### src/rtl/sample_burst_monitor.sv
// sample_burst_monitor: decodes gated burst sample clock and checks widths, counts and silence
module sample_burst_monitor (
  input  logic        HF_CLK,
  input  logic        NRST_sync,
  input  logic        SAMPLE_CLK_in,
  input  logic        phase_in,
  input  logic [11:0] PHASE1DIV1_sync,
  input  logic [3:0]  PHASE1COUNT_sync,
  input  logic [9:0]  PHASE2COUNT_sync,
  input  logic        ENSAMP_sync,
  input  logic        TEMP_RUN,
  input  logic        CLR_ERR,
  output logic        BURST_DONE,
  output logic [4:0]  PULSE_COUNT,
  output logic [12:0] SIL_LEN,
  output logic [15:0] BURST_TOTAL,
  output logic [4:0]  ERR_FLAGS,
  output logic        ERR
);
  localparam logic [2:0] IDLE = 3'd0, LEAD = 3'd1, HIGH = 3'd2, LOW = 3'd3, SILENCE = 3'd4;
  logic [2:0]  state_q, state_d;
  logic        s_q, p_q;
  logic [12:0] wcnt_q, wcnt_d;
  logic [4:0]  pcnt_q, pcnt_d;
  logic        done_q, done_d;
  logic [4:0]  pc_q, pc_d;
  logic [12:0] sil_q, sil_d;
  logic [15:0] tot_q, tot_d;
  logic [4:0]  flags_q, flags_d, err;
  logic        en, rise, fall, prise, pfall, fin;
  logic [4:0]  exp_n, n;
  logic [12:0] div13, p2_13;
  assign en    = (ENSAMP_sync | TEMP_RUN) && PHASE1DIV1_sync != 12'd0;
  assign rise  = SAMPLE_CLK_in & ~s_q;
  assign fall  = ~SAMPLE_CLK_in & s_q;
  assign prise = phase_in & ~p_q;
  assign pfall = ~phase_in & p_q;
  assign exp_n = PHASE1COUNT_sync != 4'd0 ? {1'b0, PHASE1COUNT_sync} : 5'd16;
  assign n     = pcnt_q + 5'd1;
  assign div13 = {1'b0, PHASE1DIV1_sync};
  assign p2_13 = {3'b0, PHASE2COUNT_sync};
  // Burst decoder: state walk, per-segment checks and completion bookkeeping
  always_comb begin
    state_d = state_q;
    pcnt_d  = pcnt_q;
    wcnt_d  = (rise | fall) ? 13'd1 : (&wcnt_q ? wcnt_q : wcnt_q + 13'd1);
    err     = 5'd0;
    fin     = 1'b0;
    if (!en) begin
      state_d = IDLE;
      pcnt_d  = 5'd0;
      wcnt_d  = 13'd0;
    end else begin
      case (state_q)
        IDLE: state_d = LEAD;
        LEAD: if (rise) begin
          state_d = HIGH;
          pcnt_d  = 5'd0;
        end
        HIGH: if (fall) begin
          err[0] = wcnt_q != div13;
          state_d = LOW;
          if (phase_in) begin
            err[2]  = n != exp_n;
            fin     = 1'b1;
            state_d = SILENCE;
          end else if (PHASE2COUNT_sync == 10'd0 && n == exp_n) begin
            fin    = 1'b1;
            pcnt_d = 5'd0;
          end else if (PHASE2COUNT_sync != 10'd0 && n >= exp_n) begin
            err[2] = 1'b1;
            pcnt_d = &pcnt_q ? pcnt_q : n;
          end else pcnt_d = n;
        end else err[4] = prise;
        LOW: begin
          err[4] = prise;
          if (rise) begin
            err[1]  = wcnt_q != div13;
            state_d = HIGH;
          end
        end
        SILENCE: if (rise) begin
          err[3]  = wcnt_q != p2_13;
          err[4]  = phase_in;
          pcnt_d  = 5'd0;
          state_d = HIGH;
        end else if (pfall) begin
          err[4]  = 1'b1;
          state_d = LEAD;
        end
        default: state_d = IDLE;
      endcase
    end
    done_d  = fin;
    pc_d    = fin ? n : pc_q;
    tot_d   = fin && !(&tot_q) ? tot_q + 16'd1 : tot_q;
    sil_d   = en && state_q == SILENCE && rise ? wcnt_q : sil_q;
    flags_d = (CLR_ERR ? 5'd0 : flags_q) | err;
  end
  // State and result registers
  always_ff @(posedge HF_CLK or negedge NRST_sync) begin
    if (!NRST_sync) begin
      state_q <= IDLE;
      s_q     <= 1'b0;
      p_q     <= 1'b0;
      wcnt_q  <= 13'd0;
      pcnt_q  <= 5'd0;
      done_q  <= 1'b0;
      pc_q    <= 5'd0;
      sil_q   <= 13'd0;
      tot_q   <= 16'd0;
      flags_q <= 5'd0;
    end else begin
      state_q <= state_d;
      s_q     <= SAMPLE_CLK_in;
      p_q     <= phase_in;
      wcnt_q  <= wcnt_d;
      pcnt_q  <= pcnt_d;
      done_q  <= done_d;
      pc_q    <= pc_d;
      sil_q   <= sil_d;
      tot_q   <= tot_d;
      flags_q <= flags_d;
    end
  end
  assign BURST_DONE  = done_q;
  assign PULSE_COUNT = pc_q;
  assign SIL_LEN     = sil_q;
  assign BURST_TOTAL = tot_q;
  assign ERR_FLAGS   = flags_q;
  assign ERR         = |flags_q;
endmodule

### config.mk
export PLATFORM = asap7
export DESIGN_NAME = sample_burst_monitor
export DESIGN_NICKNAME = d
export VERILOG_FILES = /design/src/rtl/sample_burst_monitor.sv
export SDC_FILE = /design/constraint.sdc
export NUM_CORES = 1
export LEC_CHECK = 0
export BUFFER_PORTS_ARGS = -buffer_cell BUFx2_ASAP7_75t_R
export CAP_MARGIN = 20
export CORE_ASPECT_RATIO = 1.5
export CORE_MARGIN = 1
export CORE_UTILIZATION = 57
export CORNER = BC
export DETAILED_ROUTE_END_ITERATION = 8
export MAX_ROUTING_LAYER = M5
export PLACE_DENSITY = 0.82
export SKIP_CTS_REPAIR_TIMING = 1
export SLEW_MARGIN = 40
export SYNTH_ARGS = -nofsm -noshare
export SYNTH_HDL_FRONTEND = slang
export SYNTH_SLANG_ARGS = --single-unit
### constraint.sdc
# times in ps, capacitances in fF
create_clock -name HF_CLK -period 290 [get_ports HF_CLK]
set_clock_uncertainty 15 [all_clocks]
set_input_delay 29 -clock HF_CLK [delete_from_list [all_inputs] [get_ports HF_CLK]]
set_output_delay 29 -clock HF_CLK [all_outputs]
set_load 5 [all_outputs]
### asap7_excerpts/config.mk
# Some lines of asap7/config.mk
# The design's config.mk overrides what is set with ?=.
export DONT_USE_CELLS          = *x1p*_ASAP7* *xp*_ASAP7*
export DONT_USE_CELLS          += SDF* ICG*
export IO_PLACER_H             ?= M4
export IO_PLACER_V             ?= M5
export MIN_ROUTING_LAYER       ?= M2
export MIN_CLK_ROUTING_LAYER   ?= M4
export MAX_ROUTING_LAYER       ?= M7
### asap7_excerpts/tech.lef
# Some lines of asap7/lef/asap7_tech_1x_201209.lef
LAYER M2
  TYPE ROUTING ;
  DIRECTION HORIZONTAL ;
  WIDTH 0.018 ;
  PITCH 0.045 0.036 ;
END M2
LAYER M3
  TYPE ROUTING ;
  DIRECTION VERTICAL ;
  PITCH 0.036 ;
  WIDTH 0.018 ;
END M3
LAYER M4
  TYPE ROUTING ;
  DIRECTION HORIZONTAL ;
  PITCH 0.048 ;
  WIDTH 0.024 ;
END M4
LAYER M5
  TYPE ROUTING ;
  DIRECTION VERTICAL ;
  PITCH 0.048 ;
  WIDTH 0.024 ;
END M5
LAYER M6
  TYPE ROUTING ;
  DIRECTION HORIZONTAL ;
  PITCH 0.064 ;
  WIDTH 0.032 ;
END M6
LAYER M7
  TYPE ROUTING ;
  DIRECTION VERTICAL ;
  PITCH 0.064 ;
  WIDTH 0.032 ;
  TYPE ROUTING ;
  DIRECTION VERTICAL ;
END M7
# Some lines of asap7/lef/asap7sc7p5t_28_R_1x_220121a.lef
SITE asap7sc7p5t
  CLASS CORE ;
  SIZE 0.054 BY 0.270 ;
END asap7sc7p5t
### asap7_excerpts/setRC.tcl
# Some lines of asap7/setRC.tcl
# kohm/um and fF/um, for estimates until the routed wires are extracted.
set_layer_rc -layer M2 -resistance 4.62311E-02 -capacitance 1.84542E-01
set_layer_rc -layer M3 -resistance 3.63251E-02 -capacitance 1.53955E-01
set_layer_rc -layer M4 -resistance 2.03083E-02 -capacitance 1.89434E-01
set_layer_rc -layer M5 -resistance 1.93005E-02 -capacitance 1.71593E-01
set_layer_rc -layer M6 -resistance 1.18619E-02 -capacitance 1.76146E-01
set_layer_rc -layer M7 -resistance 1.25311E-02 -capacitance 1.47030E-01
set_wire_rc -signal -resistance 3.23151E-02 -capacitance 1.73323E-01
set_wire_rc -clock -resistance 5.13971E-02 -capacitance 1.44549E-01
### asap7_excerpts/cells.lib
/* Excerpt of the cell library that the flow read, with its values unchanged. Cells: for some kinds
   of gate, the type with the most total area after synthesis (run 1). Some cells of the worst setup
   path after layout (run 1) are included. Delay tables are given for some arcs of that path. All
   files have the units and conditions of the first. Everything else is left out. */
/* asap7/lib/NLDM/asap7sc7p5t_AO_RVT_FF_nldm_211120.lib.gz */
library (asap7sc7p5t_AO_RVT_FF_nldm_211120) {
  delay_model : table_lookup;
  capacitive_load_unit (1,ff);
  leakage_power_unit : "1pW";
  time_unit : "1ps";
  voltage_unit : "1V";
  nom_temperature : 0;
  nom_voltage : 0.77;
  operating_conditions (PVT_0P77V_0C) {
    process : 1;
    temperature : 0;
    voltage : 0.77;
  }
  cell (AOI21x1_ASAP7_75t_R) {
    area : 0.11664;
    leakage_power () {
      value : 80.7926;
    }
    pin (Y) {
      direction : output;
      function : "(!A1 * !B) + (!A2 * !B)";
    }
    pin (A1) {
      direction : input;
      capacitance : 1.23979;
      rise_capacitance : 1.22328;
      fall_capacitance : 1.23979;
    }
    pin (A2) {
      direction : input;
      capacitance : 1.08977;
      rise_capacitance : 1.08884;
      fall_capacitance : 1.08977;
    }
    pin (B) {
      direction : input;
      capacitance : 1.24162;
      rise_capacitance : 1.24162;
      fall_capacitance : 1.23913;
    }
  }
}
/* asap7/lib/NLDM/asap7sc7p5t_INVBUF_RVT_FF_nldm_220122.lib.gz */
library (asap7sc7p5t_INVBUF_RVT_FF_nldm_211120) {
  cell (INVx1_ASAP7_75t_R) {
    area : 0.04374;
    leakage_power () {
      value : 32.6162;
    }
    pin (Y) {
      direction : output;
      function : "!A";
    }
    pin (A) {
      direction : input;
      capacitance : 0.683716;
      rise_capacitance : 0.683678;
      fall_capacitance : 0.683716;
    }
  }
}
/* asap7/lib/NLDM/asap7sc7p5t_SIMPLE_RVT_FF_nldm_211120.lib.gz */
library (asap7sc7p5t_SIMPLE_RVT_FF_nldm_250407) {
  lu_table_template (delay_template_7x7) {
    variable_1 : input_net_transition;
    variable_2 : total_output_net_capacitance;
  }
  cell (AND3x1_ASAP7_75t_R) {
    area : 0.08748;
    cell_leakage_power : 64.4823;
    leakage_power () {
      value : 64.4823;
    }
    pin (Y) {
      direction : output;
      function : "(A * B * C)";
      timing () {
        related_pin : "C";
        timing_sense : positive_unate;
        timing_type : combinational;
        cell_fall (delay_template_7x7) {
          index_1 ("5, 10, 20, 40, 80, 160, 320");
          index_2 ("0.72, 1.44, 2.88, 5.76, 11.52, 23.04, 46.08");
          values ( \
            "11.4215, 13.3751, 16.9057, 23.6723, 37.0274, 63.6743, 116.904", \
            "13.1027, 15.0537, 18.5917, 25.3606, 38.7264, 65.3638, 118.613", \
            "15.9746, 17.9579, 21.5274, 28.2997, 41.6746, 68.3109, 121.508", \
            "20.0091, 22.0642, 25.6933, 32.5355, 45.9396, 72.5796, 125.792", \
            "25.5281, 27.711, 31.4229, 38.2771, 51.6962, 78.3985, 131.616", \
            "33.1798, 35.5966, 39.5165, 46.4319, 59.8208, 86.5019, 139.816", \
            "44.1841, 46.9954, 51.2825, 58.402, 71.8316, 98.5371, 151.861" \
          );
        }
      }
    }
    pin (A) {
      direction : input;
      capacitance : 0.653322;
      rise_capacitance : 0.652422;
      fall_capacitance : 0.653322;
    }
    pin (B) {
      direction : input;
      capacitance : 0.612447;
      rise_capacitance : 0.612447;
      fall_capacitance : 0.601276;
    }
    pin (C) {
      direction : input;
      capacitance : 0.645417;
      rise_capacitance : 0.645417;
      fall_capacitance : 0.633478;
    }
  }
  cell (OR5x1_ASAP7_75t_R) {
    area : 0.11664;
    pin (Y) {
      direction : output;
      function : "(A) + (B) + (C) + (D) + (E)";
      timing () {
        related_pin : "C";
        timing_sense : positive_unate;
        timing_type : combinational;
        cell_fall (delay_template_7x7) {
          index_1 ("5, 10, 20, 40, 80, 160, 320");
          index_2 ("0.72, 1.44, 2.88, 5.76, 11.52, 23.04, 46.08");
          values ( \
            "29.7342, 32.9143, 38.0693, 46.563, 61.2939, 88.5743, 141.993", \
            "30.6795, 33.8577, 39.0094, 47.5047, 62.2355, 89.54, 142.947", \
            "32.4741, 35.6496, 40.7989, 49.2955, 64.0319, 91.3211, 144.733", \
            "35.7405, 38.9704, 44.1566, 52.6885, 67.4474, 94.7496, 148.139", \
            "40.6715, 43.9765, 49.3429, 58.0988, 73.124, 100.549, 154.001", \
            "48.8954, 52.3934, 57.9426, 66.8773, 82.0493, 109.69, 163.447", \
            "62.9215, 66.7393, 72.7266, 82.1166, 97.534, 125.382, 179.063" \
          );
        }
      }
    }
    pin (A) {
      direction : input;
      capacitance : 0.56734;
      rise_capacitance : 0.56734;
      fall_capacitance : 0.565436;
    }
    pin (B) {
      direction : input;
      capacitance : 0.522478;
      rise_capacitance : 0.511084;
      fall_capacitance : 0.522478;
    }
    pin (C) {
      direction : input;
      capacitance : 0.520474;
      rise_capacitance : 0.508527;
      fall_capacitance : 0.520474;
    }
    pin (D) {
      direction : input;
      capacitance : 0.52088;
      rise_capacitance : 0.508005;
      fall_capacitance : 0.52088;
    }
    pin (E) {
      direction : input;
      capacitance : 0.561649;
      rise_capacitance : 0.547954;
      fall_capacitance : 0.561649;
    }
  }
  cell (XOR2x2_ASAP7_75t_R) {
    area : 0.16038;
    cell_leakage_power : 157.72;
    leakage_power () {
      value : 157.72;
    }
    pin (Y) {
      direction : output;
      function : "(A * !B) + (!A * B)";
    }
    pin (A) {
      direction : input;
      capacitance : 0.995826;
      rise_capacitance : 0.918719;
      fall_capacitance : 0.995826;
    }
    pin (B) {
      direction : input;
      capacitance : 1.08174;
      rise_capacitance : 1.08174;
      fall_capacitance : 1.0752;
    }
  }
}
/* asap7/lib/NLDM/asap7sc7p5t_SEQ_RVT_FF_nldm_220123.lib */
library (asap7sc7p5t_SEQ_RVT_FF_nldm_220123) {
  lu_table_template (delay_template_7x7) {
    variable_1 : input_net_transition;
    variable_2 : total_output_net_capacitance;
  }
  cell (DFFASRHQNx1_ASAP7_75t_R) {
    area : 0.37908;
    leakage_power () {
      value : 190.671;
    }
    pin (QN) {
      direction : output;
      function : "IQN";
      timing () {
        related_pin : "CLK";
        timing_sense : non_unate;
        timing_type : rising_edge;
        cell_fall (delay_template_7x7) {
          index_1 ("5, 10, 20, 40, 80, 160, 320");
          index_2 ("0.72, 1.44, 2.88, 5.76, 11.52, 23.04, 46.08");
          values ( \
            "36.5224, 40.4407, 46.7566, 56.3899, 71.9257, 99.6584, 153.253", \
            "38.0546, 41.9779, 48.2945, 57.9249, 73.4601, 101.169, 154.744", \
            "40.8568, 44.7739, 51.0991, 60.73, 76.2625, 103.966, 157.508", \
            "45.0069, 48.9207, 55.2367, 64.8754, 80.4174, 108.155, 161.747", \
            "50.5199, 54.4289, 60.7485, 70.3828, 85.9414, 113.695, 167.257", \
            "57.7569, 61.6462, 67.9493, 77.5765, 93.1119, 120.851, 174.49", \
            "66.8251, 70.6945, 76.9778, 86.5942, 102.135, 129.85, 183.41" \
          );
        }
      }
    }
    pin (CLK) {
      direction : input;
      capacitance : 0.503152;
      rise_capacitance : 0.503152;
      fall_capacitance : 0.502958;
    }
    pin (D) {
      direction : input;
      capacitance : 0.623429;
      rise_capacitance : 0.623429;
      fall_capacitance : 0.620511;
    }
    pin (RESETN) {
      direction : input;
      capacitance : 0.802909;
      rise_capacitance : 0.802909;
      fall_capacitance : 0.800303;
    }
    pin (SETN) {
      direction : input;
      capacitance : 1.16446;
      rise_capacitance : 1.16211;
      fall_capacitance : 1.16446;
    }
    ff (IQN,IQNN) {
      clear : "!SETN";
      clocked_on : "CLK";
      next_state : "!D";
      preset : "!RESETN";
    }
  }
}
* Word-level counts from Yosys, hierarchy flattened *
Index checks and enable logic that the tools add are counted.

storage, ports and cells
  register bits after elaboration = 63
  latch bits = 0
  RAM bits = 0
  memory bits (read-only) = 0
  input port bits = 33
  output and inout bits = 41
  logic and storage cells = 102
  memories = 0

cells by class
  $add $sub $neg = 3
  $mul = 0
  div/mod/pow operators = 0
  order comparisons = 1
  equality and inequality tests = 16
  shifts and indexed selects = 0
  mux-type cells = 41
  bitwise operators = 11
  reductions and logical operators = 20

operators by type and width
  operator                                                                count
  5-bit 2-to-1 mux                                                        10
  13-bit 2-to-1 mux                                                       3
  1-bit 2-to-1 mux                                                        19
  3-bit 2-to-1 mux                                                        6
  16-bit by 1-bit adder with 16-bit output (second input constant)        1
  16-bit AND reduction                                                    1
  13-bit by 1-bit adder with 13-bit output (second input constant)        1
  13-bit by 10-bit != test with 1-bit output                              1
  13-bit by 12-bit != test with 1-bit output                              1
  13-bit AND reduction                                                    1
  3-bit case mux with 4 select lines                                      1
  12-bit nonzero test                                                     1
  10-bit zero test                                                        1
  5-bit case mux with 2 select lines                                      1
  5-bit AND reduction                                                     2
  10-bit nonzero test                                                     1
  3-bit by 2-bit != test with 1-bit output (second input constant)        3
  3-bit != test (second input constant)                                   3
  3-bit by 2-bit equality test with 1-bit output (second input constant)  2
  1-bit logical AND                                                       6
  5-bit by 1-bit adder with 5-bit output (second input constant)          1
  5-bit equality test                                                     1
  5-bit >= comparator                                                     1
  5-bit != test                                                           1
  other kinds (15)                                                        23

* Longest topological paths before layout *
Gate-level depths: netlist (run 1).

  word-level depth = 11
  gate-level depth with buffers = 11
  depth with buffers taken out = 9

* Least setup slack after synthesis (run 1) *
Ideal clock, no wire load.

  kind = reg2reg
  from = register pcnt_q[2]
  to = register tot_q[11], in the netlist BURST_TOTAL[11]
  library setup time = 15.4 ps
  arrival time = 249.1 ps
  required time = 259.6 ps
  path slack = 10.4 ps
  stages on the path, launching flop included = 12
  path buffers = 2
  clock period less this slack = 279.6 ps
  cell sequence = DFFASRHQNx1 > BUFx6f > OR4x1 > XNOR2x1 > XNOR2x1 > AOI211x1 > AND3x1 > OAI21x1 > INVx3 > BUFx6f > AND3x1 > XNOR2x1

between the ends
  longest elaborated chain between the ends = 9

RTL lines
  item                                    line  text
  start: declaration                      24    logic [4:0] pcnt_q, pcnt_d;
  start signal: assignment                118   pcnt_q <= pcnt_d;
  5-bit by 1-bit adder with 5-bit output  39    assign n = pcnt_q + 5'd1;
  5-bit equality test                     67    end else if (PHASE2COUNT_sync == 10'd0 && n == exp_n) begin
  1-bit logical AND                       67
  1-bit 2-to-1 mux                        67
  1-bit 2-to-1 mux                        63    if (phase_in) begin
  1-bit 2-to-1 mux                        60    HIGH: if (fall) begin
  1-bit 2-to-1 mux                        54    case (state_q)
  1-bit 2-to-1 mux                        49    if (!en) begin
  via done_d                              25    logic done_q, done_d;
  1-bit logical AND                       96    tot_d = fin && !(&tot_q) ? tot_q + 16'd1 : tot_q;
  end signal: assignment                  122   tot_q <= tot_d;
  end: declaration                        28    logic [15:0] tot_q, tot_d;

The timed path passes the listed nets, and every way through them passes these cells.
A chain may end at the register's enable or synchronous reset.

* Final worst setup path (run 1) *
  from = register tot_q[2], in the netlist BURST_TOTAL[2]
  to = register tot_q[9], in the netlist BURST_TOTAL[9]

between the ends
  longest elaborated chain between the ends = 3
  elaborated cells on any way between the ends = 4
  those cells by class = add/sub: 1; reduce/logical: 3

RTL lines
  item
  branches (longest 3 deep; another with 16-bit by 1-bit adder with 16-bit output)

Several ways; the timed one is not identified.

* Use of the excerpt's cells after synthesis (run 1) *
instances and area
  cell type         count  total area (µm²)
  DFFASRHQNx1       63     23.882
  XOR2x2            21     3.368
  AND3x1            35     3.062
  INVx1             62     2.712
  AOI21x1           15     1.750
  OR5x1             5      0.583
  other types (26)  194    20.412
  total             395    55.768

* Slew, load and delay along the final worst setup path (run 1) *
Loads are pin plus wire capacitance. Wire resistance can move a delay away from a plain table lookup.

launch
  kind = reg2reg
  clock arrival at the launching flip-flop = 46.1 ps

arcs
  cell type    timing arc  transitions   wire delay to the input (ps)  input transition (ps)  fanout  load (fF)  cell delay (ps)  output arrival (ps)
  DFFASRHQNx1  CLK to QN   rise to fall  0.0                           17.3                   3       2.79       49.8             95.9
  OR4x1        B to Y      fall to fall  0.2                           26.8                   2       1.55       31.4             127.5
  OR3x1        C to Y      fall to fall  0.1                           14.6                   3       2.49       27.0             154.6
  OR2x2        B to Y      fall to fall  0.1                           17.8                   4       3.42       23.2             177.8
  OR5x1        C to Y      fall to fall  0.2                           13.5                   4       3.18       40.3             218.4
  OR3x2        A to Y      fall to fall  0.3                           25.1                   7       5.46       34.7             253.5
  AND3x1       C to Y      fall to fall  0.7                           21.9                   2       1.47       18.4             272.5
  AND3x1       C to Y      fall to fall  0.1                           10.1                   1       1.72       15.7             288.4
  XNOR2x1      B to Y      fall to rise  0.1                           11.4                   1       0.86       9.3              297.8

at the end point
  arrival time = 297.9 ps
  required time = 307.4 ps
  path slack = 9.6 ps

==> out/qor.json, run 1 <==
{
  "outcome": {
    "status": "finished, final reports clean"
  },
  "synthesis": {
    "synth_top_area_cell": "DFFASRHQNx1_ASAP7_75t_R",
    "synth_sequential_area_ratio_pct": 42.8,
    "synthesis_stage_register_bit_count": 63,
    "synth_cell_types": 32,
    "synth-main-ff-cell": "DFFASRHQNx1_ASAP7_75t_R",
    "synth.yosys.warnings": 1,
    "synth_area_per_cell_um2": 0.141,
    "synthDominantCellAreaShare_pct": 42.8,
    "synth.cell_area_um2": 55.8,
    "syn-instance-count": 395,
    "synth_area_leaders": "DFFASRHQNx1_ASAP7_75t_R (43%), XOR2x2_ASAP7_75t_R (6.0%), AND3x1_ASAP7_75t_R (5.5%)",
    "postSynth.asyncResetShare_pct": 100
  },
  "die": {
    "boundaryPins": 74,
    "core_region_area_um2": 95.6,
    "dieHeight_um": 14.1,
    "dieArea_um2": 142,
    "die_width_um": 10.1,
    "start_util_pct": 58.3,
    "floorplan.rows": 44
  },
  "layout": {
    "area_added_between_synthesis_and_finish_pct": 24.8,
    "fraction_of_final_layout_cells_with_drive_strength_greater_than_1_pct": 34.9,
    "most-common-layout-cells": "BUFx2_ASAP7_75t_R (87), DFFASRHQNx1_ASAP7_75t_R (63), TIEHIx1_ASAP7_75t_R (63), INVx1_ASAP7_75t_R (62), AND3x1_ASAP7_75t_R (34)",
    "nNetsFinal": 593,
    "antennaDiodeCount": 0,
    "layout_commonest_cell": "BUFx2_ASAP7_75t_R",
    "fin_util_pct": 72.8
  },
  "placement": {
    "detailed_place_hpwl_um": 907,
    "place_congestion": 0.636,
    "pre_cts_ws_ps": 8.23,
    "io_buffers": 73
  },
  "power": {
    "comb_power_share_pct": 40.5,
    "totalPowerFinal_uw": 1070,
    "seqPwrFrac_pct": 36.7,
    "switching_component_of_the_power_uw": 431,
    "swShare_pct": 40.3,
    "share_clk_of_total_power_pct": 22.7,
    "pwr_density_cell_nw_per_um2": 15400,
    "cellLeakagePower_uw": 0.0381,
    "max-vdd-ir-drop_mv": 3.32,
    "internal_power_uw": 639
  },
  "critical_path": {
    "arrival_ps": 298,
    "timing_worst_setup_path_type": "flip-flop to flip-flop",
    "crit-reg2reg-launch": "BURST_TOTAL[2]",
    "crit_fanout": 7,
    "path_delay_family": "simple AND/OR/NAND/NOR gates",
    "rrSetupSlack_ps": 10,
    "cp_data_required_time_ps": 307,
    "cp_slowest_stage_delay_ps": 50,
    "crit_path_end_kind": "flip-flop",
    "critical_path.cell_chain": "OR4x1, OR3x1, OR2x2, OR5x1, OR3x2, AND3x1, AND3x1, XNOR2x1",
    "critPathMostFrequentCell": "AND3x1_ASAP7_75t_R",
    "critPathLaunchType": "flip-flop",
    "path_buf_inv": 0,
    "crit_path_start": "BURST_TOTAL[2]",
    "critical-path-slowest-cell": "DFFASRHQNx1_ASAP7_75t_R"
  },
  "sta": {
    "fin_worst_hold_slack_ps": 5.49,
    "rsz0062_at_grt": "false",
    "final_max_slew_viol_count": 0,
    "setup_total_negative_slack_ps": 0,
    "final-hold-violation-count": 0,
    "fin_crit_sh_pct": 96.7,
    "final.setup.worst_slack_ps": 9.57,
    "fin_crit_ps": 280,
    "report.final.setup_viol": 0,
    "clock.fmax_ghz": 3.57,
    "max_slew.worst_pin.slew_ps": 87.3,
    "timing.max_slew.rel_slack_pct": 72.7
  },
  "run": {
    "drv_cap": 0
  },
  "routing": {
    "detailedRoute.firstPassIterationCount": 4,
    "wl_per_cell_um": 1.74,
    "drt-initial-drc-count": 132,
    "antenna_violating_nets_post_route": 0,
    "drc": 0,
    "routed-via-count": 4212,
    "totalWireLength_um": 1140,
    "avgViaCountPerCell": 6.45
  },
  "global_route": {
    "global_route_wire_length_before_repair_um": 1820,
    "pin_count_of_the_biggest_net_entering_global_routing": 47,
    "first_global_vias": 3881,
    "global_route.usage.total_pct": 13.1,
    "global_route.overflow_total": 0
  },
  "clocking": {
    "cts_sinks": 63,
    "clock_tree.buffer_depth": 2,
    "clkLatencyLatePin_ps": 46,
    "cts.reportedPaths.clkPinSlew_ps": 17,
    "tritoncts.num_buffers": 9,
    "total_number_of_h_tree_levels": 3,
    "cts_tree": "done",
    "cts_root_buffer": "BUFx4_ASAP7_75t_R"
  },
  "hold_path": {
    "timing.hold.worst.class": "input port to asynchronous set/reset pin"
  }
}
## cell usage after synthesis (all sizes together) (13+ instances only)
cell type   n
NOR2       16
AOI21      15
INV        63
NAND2      19
BUF        18
OR3        18
XNOR2      19
DFFASRHQN  63
OA21       13
AND3       35
OR4        16
AO21       14
XOR2       21
## worst paths after layout
check | end | cells past startpoint
worst min-delay path | BURST_DONE | 4
worst min register to register | SIL_LEN[0] | 1
max in group asynchronous | BURST_TOTAL[11] | 4
worst max register to register | BURST_TOTAL[9] | 8
min in group HF_CLK | ERR_FLAGS[4] | 5
worst max-delay path | BURST_TOTAL[9] | 8
## layout make-up
class                      count  area [um^2]
fill                         483         26.0
sequential                    63         23.9
timing repair buffer         110         8.41
tap                           88         2.57
inverter                      63         2.78
multi-input combinational    250         27.5
tie                           63         2.76
clock buffer                  10         1.15
clock inverter                 6        0.510
## state kept, by name, indices dropped and copies added (netlist names)
name,flops
BURST_DONE,1
pcnt_q,5
BURST_TOTAL,16
s_q,1
ERR_FLAGS,5
p_q,1
wcnt_q,13
state_q,3
SIL_LEN,13
PULSE_COUNT,5
## power by group through the flow
stage          clock network, uW  logic, uW  registers (uW)
3_5_place_dp                   0        426             400
2_1_floorplan                  0        310             398
4_1_cts                      244        427             393
6_report                     243        434             393
3_3_place_gp                   0        422             399
5_1_grt                      253        450             396
## worst reg2reg max path: stages (launching register included)
cell	delay [ps]
DFFASRHQNx1_ASAP7_75t_R	50
OR4x1_ASAP7_75t_R	32
OR3x1_ASAP7_75t_R	27
OR2x2_ASAP7_75t_R	23
OR5x1_ASAP7_75t_R	41
OR3x2_ASAP7_75t_R	35
AND3x1_ASAP7_75t_R	19
AND3x1_ASAP7_75t_R	16
XNOR2x1_ASAP7_75t_R	9
## per-layer routing
metal / share of wire [%] / wire [um] / up-vias / GRT usage (%)
M7: 0 / 0 / - / -
M6: 0 / 0 / 0 / -
M5: 2.5 / 28 / 0 / 2.95
M4: 9.6 / 109 / 36 / 2.82
M3: 55 / 625 / 288 / 22.6
M2: 33 / 372 / 2294 / 20.2
M1: - / - / 1594 / -
## cell families (layout without fill, tap and decap cells)
group           count (synthesis)  in the layout  share of synthesized area (%)
simple gates                  135            135                           22.2
buf+inv                        81            189                           7.76
compound gates                 74             74                           15.1
flops                          63             63                           42.8
xor+xnor                       40             40                           11.7
fa+ha+maj                       1              1                          0.235
other cells                     1             63                         0.0784
## per-stage QoR
step,cells,cell area [um^2]
floorplan,457,58.5
global placement,622,66.8
detailed placement,622,66.8
CTS,638,68.5
global route,653,69.6
finish,653,69.6
(Power assumes the default switching activity.)
==> run 2, diff against run 1 <==
- ABC_AREA: unset -> 1
- CORE_UTILIZATION: 57 -> 58
==> out/qor.json, run 2 <==
{
  "layout": {
    "most-common-layout-cells": "BUFx2_ASAP7_75t_R (82), INVx1_ASAP7_75t_R (76), DFFASRHQNx1_ASAP7_75t_R (63), TIEHIx1_ASAP7_75t_R (63), NAND2x1_ASAP7_75t_R (48)",
    "antennaDiodeCount": {"value": 0, "change": "unchanged"},
    "multi_input_area": {"value": 35.8, "unit": "um^2", "change": "+30%"},
    "largest_register_ffs": {"value": 16, "change": "unchanged"},
    "layout_commonest_cell": "BUFx2_ASAP7_75t_R",
    "area_added_between_synthesis_and_finish_pct": 20.3,
    "regArea": {"value": 23.9, "unit": "um^2", "change": "unchanged"},
    "fin_util": {"value": 71.8, "unit": "%", "change": "-0.99 points"},
    "nNetsFinal": {"value": 665, "change": "+12%"},
    "fill_cells": {"value": 606, "change": "+25%"},
    "fraction_of_final_layout_cells_with_drive_strength_greater_than_1": {"value": 31.4, "unit": "%", "change": "-3.5 points"}
  },
  "die": {
    "core_region_area": {"value": 109, "unit": "um^2", "change": "+14%"},
    "boundaryPins": {"value": 74, "change": "unchanged"},
    "dieArea": {"value": 159, "unit": "um^2", "change": "+12%"},
    "start_util": {"value": 59.7, "unit": "%", "change": "+1.4 points"},
    "dieHeight": {"value": 15.0, "unit": "um", "change": "+6.1%"},
    "floorplan.rows": {"value": 47, "change": "+6.8%"},
    "die_width": {"value": 10.6, "unit": "um", "change": "+5.7%"}
  },
  "critical_path": {
    "arrival": {"value": 294, "unit": "ps", "change": "-4 ps"},
    "critical-path-slowest-cell": "DFFASRHQNx1_ASAP7_75t_R",
    "crit_fanout": {"value": 17, "change": "+10"},
    "rrSetupSlack": {"value": 12, "unit": "ps", "change": "+3 ps"},
    "timing_worst_setup_path_type": "flip-flop to flip-flop",
    "critPathLaunchType": "flip-flop",
    "cp_slowest_stage_delay": {"value": 51, "unit": "ps", "change": "about the same"},
    "cp_data_required_time": {"value": 306, "unit": "ps", "change": "about the same"},
    "crit_path_end_kind": "flip-flop",
    "critical_path.cell_chain": "BUFx3, INVx2, NAND2x1, INVx1, AOI21x1, NAND2x1, NOR2x1, NAND3x2, NOR3x1, OAI21x1, BUFx6f, OAI21x1, NAND2x2"
  },
  "sta": {
    "final.setup.worst_slack": {"value": 12.4, "unit": "ps", "change": "+2.83 ps"},
    "setup_total_negative_slack": {"value": 0, "unit": "ps", "change": "unchanged"},
    "fin_worst_hold_slack": {"value": -2.47, "unit": "ps", "change": "-7.96 ps"},
    "max_slew.worst_pin.slew": {"value": 152, "unit": "ps", "change": "+65.1 ps"},
    "timing.max_slew.rel_slack": {"value": 52.4, "unit": "%", "change": "-20 points"},
    "fin_crit_sh": {"value": 95.7, "unit": "%", "change": "-0.97 points"},
    "rsz0062_at_grt": "false",
    "final-hold-violation-count": {"value": 5, "change": "+5"},
    "final_max_slew_viol_count": {"value": 0, "change": "unchanged"},
    "report.final.setup_viol": {"value": 0, "change": "unchanged"},
    "fin_crit": {"value": 278, "unit": "ps", "change": "-2.83 ps"},
    "clock.fmax": {"value": 3.60, "unit": "GHz", "change": "+1.0%"}
  },
  "clocking": {
    "clkLatencyLatePin": {"value": 47, "unit": "ps", "change": "about the same"},
    "cts_tree": "done",
    "tritoncts.num_buffers": {"value": 9, "change": "unchanged"},
    "total_number_of_h_tree_levels": {"value": 3, "change": "unchanged"},
    "cts.reportedPaths.clkPinSlew": {"value": 16, "unit": "ps", "change": "-2 ps"},
    "clock_tree.buffer_depth": {"value": 2, "change": "unchanged"},
    "cts_root_buffer": "BUFx4_ASAP7_75t_R",
    "cts_sinks": {"value": 63, "change": "unchanged"}
  },
  "global_route": {
    "pin_count_of_the_biggest_net_entering_global_routing": {"value": 64, "change": "+36%"},
    "global_route.usage.total": {"value": 12.2, "unit": "%", "change": "-0.87 points"},
    "first_global_vias": {"value": 4399, "change": "+13%"},
    "global_route_wire_length_before_repair": {"value": 1940, "unit": "um", "change": "+6.5%"},
    "global_route.overflow_total": {"value": 0, "change": "unchanged"}
  },
  "routing": {
    "drc": {"value": 0, "change": "unchanged"},
    "drt-initial-drc-count": {"value": 73, "change": "-45%"},
    "routed-via-count": {"value": 4445, "change": "+5.5%"},
    "detailedRoute.firstPassIterationCount": {"value": 3, "change": "-1"},
    "totalWireLength": {"value": 1170, "unit": "um", "change": "+3.2%"},
    "antenna_violating_nets_post_route": {"value": 0, "change": "unchanged"},
    "wl_per_cell": {"value": 1.61, "unit": "um", "change": "-7.5%"},
    "avgViaCountPerCell": {"value": 6.11, "change": "-5.3%"}
  },
  "synthesis": {
    "postSynth.asyncResetShare": {"value": 100, "unit": "%", "change": "unchanged"},
    "synth.cell_area": {"value": 65.1, "unit": "um^2", "change": "+17%"},
    "synth.yosys.warnings": {"value": 1, "change": "unchanged"},
    "synthesis_stage_register_bit_count": {"value": 63, "change": "unchanged"},
    "post-synth-top-count-cell": "INVx1_ASAP7_75t_R",
    "syn-instance-count": {"value": 477, "change": "+21%"},
    "synth_sequential_area_ratio": {"value": 36.7, "unit": "%", "change": "-6.1 points"},
    "synthDominantCellAreaShare": {"value": 36.7, "unit": "%", "change": "-6.1 points"},
    "synth-main-ff-cell": "DFFASRHQNx1_ASAP7_75t_R",
    "synth_area_leaders": "DFFASRHQNx1_ASAP7_75t_R (37%), XOR2x2_ASAP7_75t_R (8.9%), NAND2x1_ASAP7_75t_R (6.5%)",
    "synth_cell_types": {"value": 34, "change": "+6.3%"},
    "synth_top_area_cell": "DFFASRHQNx1_ASAP7_75t_R",
    "synth_area_per_cell": {"value": 0.136, "unit": "um^2", "change": "-3.4%"},
    "synthTopCellsByCount": "INVx1_ASAP7_75t_R (76), DFFASRHQNx1_ASAP7_75t_R (63), NAND2x1_ASAP7_75t_R (48), NOR2x1_ASAP7_75t_R (47), XOR2x2_ASAP7_75t_R (36)"
  },
  "power": {
    "switching_component_of_the_power": {"value": 381, "unit": "uW", "change": "-12%"},
    "swShare": {"value": 40.1, "unit": "%", "change": "-0.25 points"},
    "pwr_density_cell": {"value": 12200, "unit": "nW/um^2", "change": "-21%"},
    "comb_power_share": {"value": 41.9, "unit": "%", "change": "+1.4 points"},
    "max-vdd-ir-drop": {"value": 4.25, "unit": "mV", "change": "+28%"},
    "internal_power": {"value": 570, "unit": "uW", "change": "-11%"},
    "seqPwrFrac": {"value": 31.6, "unit": "%", "change": "-5.1 points"},
    "cellLeakagePower": {"value": 0.0420, "unit": "uW", "change": "+10%"},
    "share_clk_of_total_power": {"value": 26.5, "unit": "%", "change": "+3.8 points"}
  },
  "outcome": {
    "status": "finished, violations left",
    "failing_checks": "negative hold slack"
  },
  "run": {
    "drv_cap": {"value": 0, "change": "unchanged"}
  },
  "placement": {
    "detailed_place_hpwl": {"value": 955, "unit": "um", "change": "+5.3%"},
    "place_congestion": {"value": 0.582, "change": "-8.4%"},
    "pre_cts_ws": {"value": 16.3, "unit": "ps", "change": "+8.12 ps"},
    "io_buffers": {"value": 73, "change": "unchanged"}
  },
  "hold_path": {
    "timing.hold.worst.class": "input port to asynchronous set/reset pin"
  }
}
[run 2: changes by cell type after synthesis, moves of 13 or more]
| cell | previous run | this run |
|---|---|---|
| AND3x1_ASAP7_75t_R | 35 | 15 |
| AO21x1_ASAP7_75t_R | 14 | 27 |
| INVx1_ASAP7_75t_R | 62 | 76 |
| NAND2x1_ASAP7_75t_R | 19 | 48 |
| NAND3x1_ASAP7_75t_R | 0 | 20 |
| NOR2x1_ASAP7_75t_R | 16 | 47 |
| OAI21x1_ASAP7_75t_R | 8 | 33 |
| OR3x1_ASAP7_75t_R | 18 | 1 |
| OR4x1_ASAP7_75t_R | 16 | 2 |
| XOR2x2_ASAP7_75t_R | 21 | 36 |
[run 2: worst paths after layout]
kind	start	to	depth (start not counted)
worst max-delay path	pcnt_q[0]	BURST_TOTAL[12]	13
worst min-delay path	NRST_sync	BURST_TOTAL[5]	2
worst max register to register	pcnt_q[0]	BURST_TOTAL[12]	13
worst min register to register	PULSE_COUNT[3]	PULSE_COUNT[3]	1
max in group asynchronous	NRST_sync	SIL_LEN[7]	2
min in group HF_CLK	SAMPLE_CLK_in	s_q	4
[run 2: metal layers]
| metal | global-route usage, % | wire length (um) |
|---|---|---|
| M2 | 17.4 | 375 |
| M3 | 21.4 | 657 |
| M4 | 3.24 | 96 |
| M5 | 3.37 | 41 |
| M6 | - | 0 |
| M7 | - | 0 |
[run 2: metrics by stage]
step | power [uW] | instances | hold slack (ps) | instance area (um^2)
after floorplan | 622 | 539 | -2.90 | 67.8
after global placement | 699 | 706 | 17.2 | 75.9
after detailed placement | 703 | 706 | 17.4 | 75.9
after CTS | 952 | 719 | -32.7 | 77.6
after global routing | 981 | 728 | 1.69 | 78.3
final | 951 | 728 | -2.47 | 78.3
[run 2: area by class of cell]
cell class | instances | area share [%]
multi-input combinational | 314 | 45.8
sequential | 63 | 30.5
timing repair buffer | 101 | 9.99
inverter | 80 | 4.58
tie | 63 | 3.52
tap | 94 | 3.50
clock buffer | 13 | 2.14
[run 2: cells by family after synthesis]
logic type             Yosys count  synth area share, %
AND/OR/NAND/NOR                180                 29.2
flip-flops                      63                 36.7
other                            1               0.0672
buffers and inverters           99                 8.20
AO/OA/AOI/OAI                   92                 15.5
XOR/XNOR                        42                 10.4
[run 2: power by group through the flow]
| stage | logic (uW) | registers, uW | clock network (uW) |
|---|---|---|---|
| floorplan | 319 | 303 | 0 |
| global placement | 394 | 305 | 0 |
| detailed placement | 397 | 306 | 0 |
| CTS | 397 | 301 | 254 |
| global route | 415 | 303 | 263 |
| finish | 399 | 301 | 252 |
[run 2: critical path, delay by kind of cell, from the launching register on]
family / cells / cell delay [ps]
AOI/OAI and AO/OA: 3 / 34
DFF: 1 / 51
buffers and inverters: 4 / 74
and+or+nand+nor: 6 / 81
==> run 3, diff against run 2 <==
- CORE_UTILIZATION: 58 -> 40
- PLACE_DENSITY: 0.82 -> unset
==> out/qor.json, run 3 (synthesized netlist as in run 2, its figures left out) <==
{
  "outcome": {
    "status": "finished, final reports clean"
  },
  "sta": {
    "timing.max_slew.rel_slack": {"value": 69.9, "unit": "%", "change": "+18 points"},
    "final_max_slew_viol_count": {"value": 0, "change": "unchanged"},
    "clock.fmax": {"value": 3.58, "unit": "GHz", "change": "-0.60%"},
    "fin_crit_sh": {"value": 96.3, "unit": "%", "change": "+0.58 points"},
    "setup_total_negative_slack": {"value": 0, "unit": "ps", "change": "unchanged"},
    "rsz0062_at_grt": "false",
    "final-hold-violation-count": {"value": 0, "change": "-5"},
    "max_slew.worst_pin.slew": {"value": 96.2, "unit": "ps", "change": "-56.2 ps"},
    "fin_crit": {"value": 279, "unit": "ps", "change": "+1.67 ps"},
    "report.final.setup_viol": {"value": 0, "change": "unchanged"}
  },
  "routing": {
    "wl_per_cell": {"value": 1.69, "unit": "um", "change": "+5.0%"},
    "detailedRoute.firstPassIterationCount": {"value": 2, "change": "-1"},
    "totalWireLength": {"value": 1280, "unit": "um", "change": "+8.9%"},
    "drc": {"value": 0, "change": "unchanged"},
    "routed-via-count": {"value": 4382, "change": "-1.4%"},
    "antenna_violating_nets_post_route": {"value": 0, "change": "unchanged"},
    "avgViaCountPerCell": {"value": 5.80, "change": "-4.9%"},
    "drt-initial-drc-count": {"value": 82, "change": "+12%"}
  },
  "global_route": {
    "global_route_wire_length_before_repair": {"value": 2050, "unit": "um", "change": "+5.8%"},
    "pin_count_of_the_biggest_net_entering_global_routing": {"value": 35, "change": "-45%"},
    "global_route.overflow_total": {"value": 0, "change": "unchanged"},
    "first_global_vias": {"value": 4394, "change": "-0.11%"},
    "global_route.usage.total": {"value": 9.61, "unit": "%", "change": "-2.6 points"}
  },
  "clocking": {
    "cts_sinks": {"value": 63, "change": "unchanged"},
    "cts.reportedPaths.clkPinSlew": {"value": 17, "unit": "ps", "change": "about the same"},
    "cts_tree": "done",
    "clock_tree.buffer_depth": {"value": 2, "change": "unchanged"},
    "clkLatencyLatePin": {"value": 47, "unit": "ps", "change": "about the same"},
    "total_number_of_h_tree_levels": {"value": 3, "change": "unchanged"},
    "tritoncts.num_buffers": {"value": 9, "change": "unchanged"},
    "cts_root_buffer": "BUFx4_ASAP7_75t_R"
  },
  "critical_path": {
    "timing_worst_setup_path_type": "flip-flop to flip-flop",
    "arrival": {"value": 297, "unit": "ps", "change": "+3 ps"},
    "critPathLaunchType": "flip-flop",
    "cp_data_required_time": {"value": 307, "unit": "ps", "change": "about the same"},
    "crit_path_end_kind": "flip-flop",
    "crit_fanout": {"value": 17, "change": "unchanged"}
  },
  "hold_path": {
    "timing.hold.worst.class": "input port to flip-flop"
  },
  "die": {
    "dieArea": {"value": 219, "unit": "um^2", "change": "+37%"},
    "dieHeight": {"value": 17.6, "unit": "um", "change": "+18%"},
    "boundaryPins": {"value": 74, "change": "unchanged"},
    "core_region_area": {"value": 160, "unit": "um^2", "change": "+46%"},
    "start_util": {"value": 40.8, "unit": "%", "change": "-19 points"},
    "floorplan.rows": {"value": 57, "change": "+21%"},
    "die_width": {"value": 12.4, "unit": "um", "change": "+17%"}
  },
  "power": {
    "max-vdd-ir-drop": {"value": 3.99, "unit": "mV", "change": "-6.1%"},
    "pwr_density_cell": {"value": 12200, "unit": "nW/um^2", "change": "+0.21%"},
    "cellLeakagePower": {"value": 0.0424, "unit": "uW", "change": "+1.1%"}
  },
  "placement": {
    "io_buffers": {"value": 73, "change": "unchanged"},
    "place_congestion": {"value": 0.580, "change": "-0.46%"},
    "detailed_place_hpwl": {"value": 1030, "unit": "um", "change": "+8.1%"},
    "place.detailed.instances": {"value": 727, "change": "+3.0%"}
  },
  "run": {
    "drv_cap": {"value": 0, "change": "unchanged"}
  },
  "layout": {
    "antennaDiodeCount": {"value": 0, "change": "unchanged"},
    "layout_commonest_cell": "BUFx2_ASAP7_75t_R",
    "most-common-layout-cells": "BUFx2_ASAP7_75t_R (87), INVx1_ASAP7_75t_R (76), DFFASRHQNx1_ASAP7_75t_R (63), TIEHIx1_ASAP7_75t_R (63), NAND2x1_ASAP7_75t_R (48)",
    "area_added_between_synthesis_and_finish_pct": 22.0,
    "largest_register_ffs": {"value": 16, "change": "unchanged"},
    "fraction_of_final_layout_cells_with_drive_strength_greater_than_1": {"value": 32.1, "unit": "%", "change": "+0.75 points"},
    "stdcell_count": {"value": 755, "change": "+3.7%"},
    "nNetsFinal": {"value": 670, "change": "+0.75%"}
  }
}
==> run 3: through the flow <==
step / hold slack [ps] / worst slack (ps) / cell area, um^2 / utilization, % / power [uW]
2_1_floorplan: -2.90 / 1.78 / 67.8 / - / 622
3_3_place_gp: 17.9 / 19.1 / 76.7 / 48.0 / 703
3_5_place_dp: 17.7 / 14.9 / 76.7 / 48.0 / 707
4_1_cts: -32.7 / 13.6 / 78.4 / 49.2 / 969
5_1_grt: 3.50 / 1.08 / 79.4 / 49.8 / 999
6_report: 5.09 / 10.7 / 79.4 / 49.8 / 967
==> run 3: final cells by class <==
class	count	area [um^2]
fillers	892	80.2
multi-input cells	314	35.8
flip-flops and latches	63	23.9
repair buffers	106	8.25
inverters	80	3.59
well taps	114	3.32
tie cells	63	2.76
clock buffers	13	1.63
clock inverters	2	0.146
==> run 3: critical path, stage by stage, from the launching register on <==
cell and delay [ps]:
DFFASRHQNx1_ASAP7_75t_R 51, BUFx3_ASAP7_75t_R 26, INVx2_ASAP7_75t_R 16, NAND2x1_ASAP7_75t_R 12, INVx1_ASAP7_75t_R 10, AOI21x1_ASAP7_75t_R 9, NAND2x1_ASAP7_75t_R 12, NOR2x1_ASAP7_75t_R 14
NAND3x2_ASAP7_75t_R 18, NOR3x1_ASAP7_75t_R 15, OAI21x1_ASAP7_75t_R 13, BUFx6f_ASAP7_75t_R 23, OAI21x1_ASAP7_75t_R 13, NAND2x2_ASAP7_75t_R 11
==> run 3: where the power goes <==
group	switching (uW)	internal [uW]
sequential	36.2	263
combinational	238	165
clock	121	143
==> run 3: metal layers <==
layer  wire length (um)  up-vias  share of wire [%]  track usage, %
M1                    -     1761                  -               -
M4                   70       39                5.5            2.37
M3                  728      148                 57            17.2
M6                    0        0                  0               -
M7                    0        -                  0               -
M5                   38        0                3.0            2.16
M2                  437     2434                 34            13.7
==> run 3: path summary, 6_finish.rpt <==
check / slack, ps / end / depth (start not counted) / start
worst max register to register: 11 / BURST_TOTAL[13] / 13 / pcnt_q[0]
worst max-delay path: 11 / BURST_TOTAL[13] / 13 / pcnt_q[0]
worst min register to register: 23 / PULSE_COUNT[3] / 1 / PULSE_COUNT[3]
min in group asynchronous: 12 / state_q[1] / 4 / NRST_sync
worst min-delay path: 5 / s_q / 4 / SAMPLE_CLK_in
max in group asynchronous: 196 / SIL_LEN[5] / 5 / NRST_sync
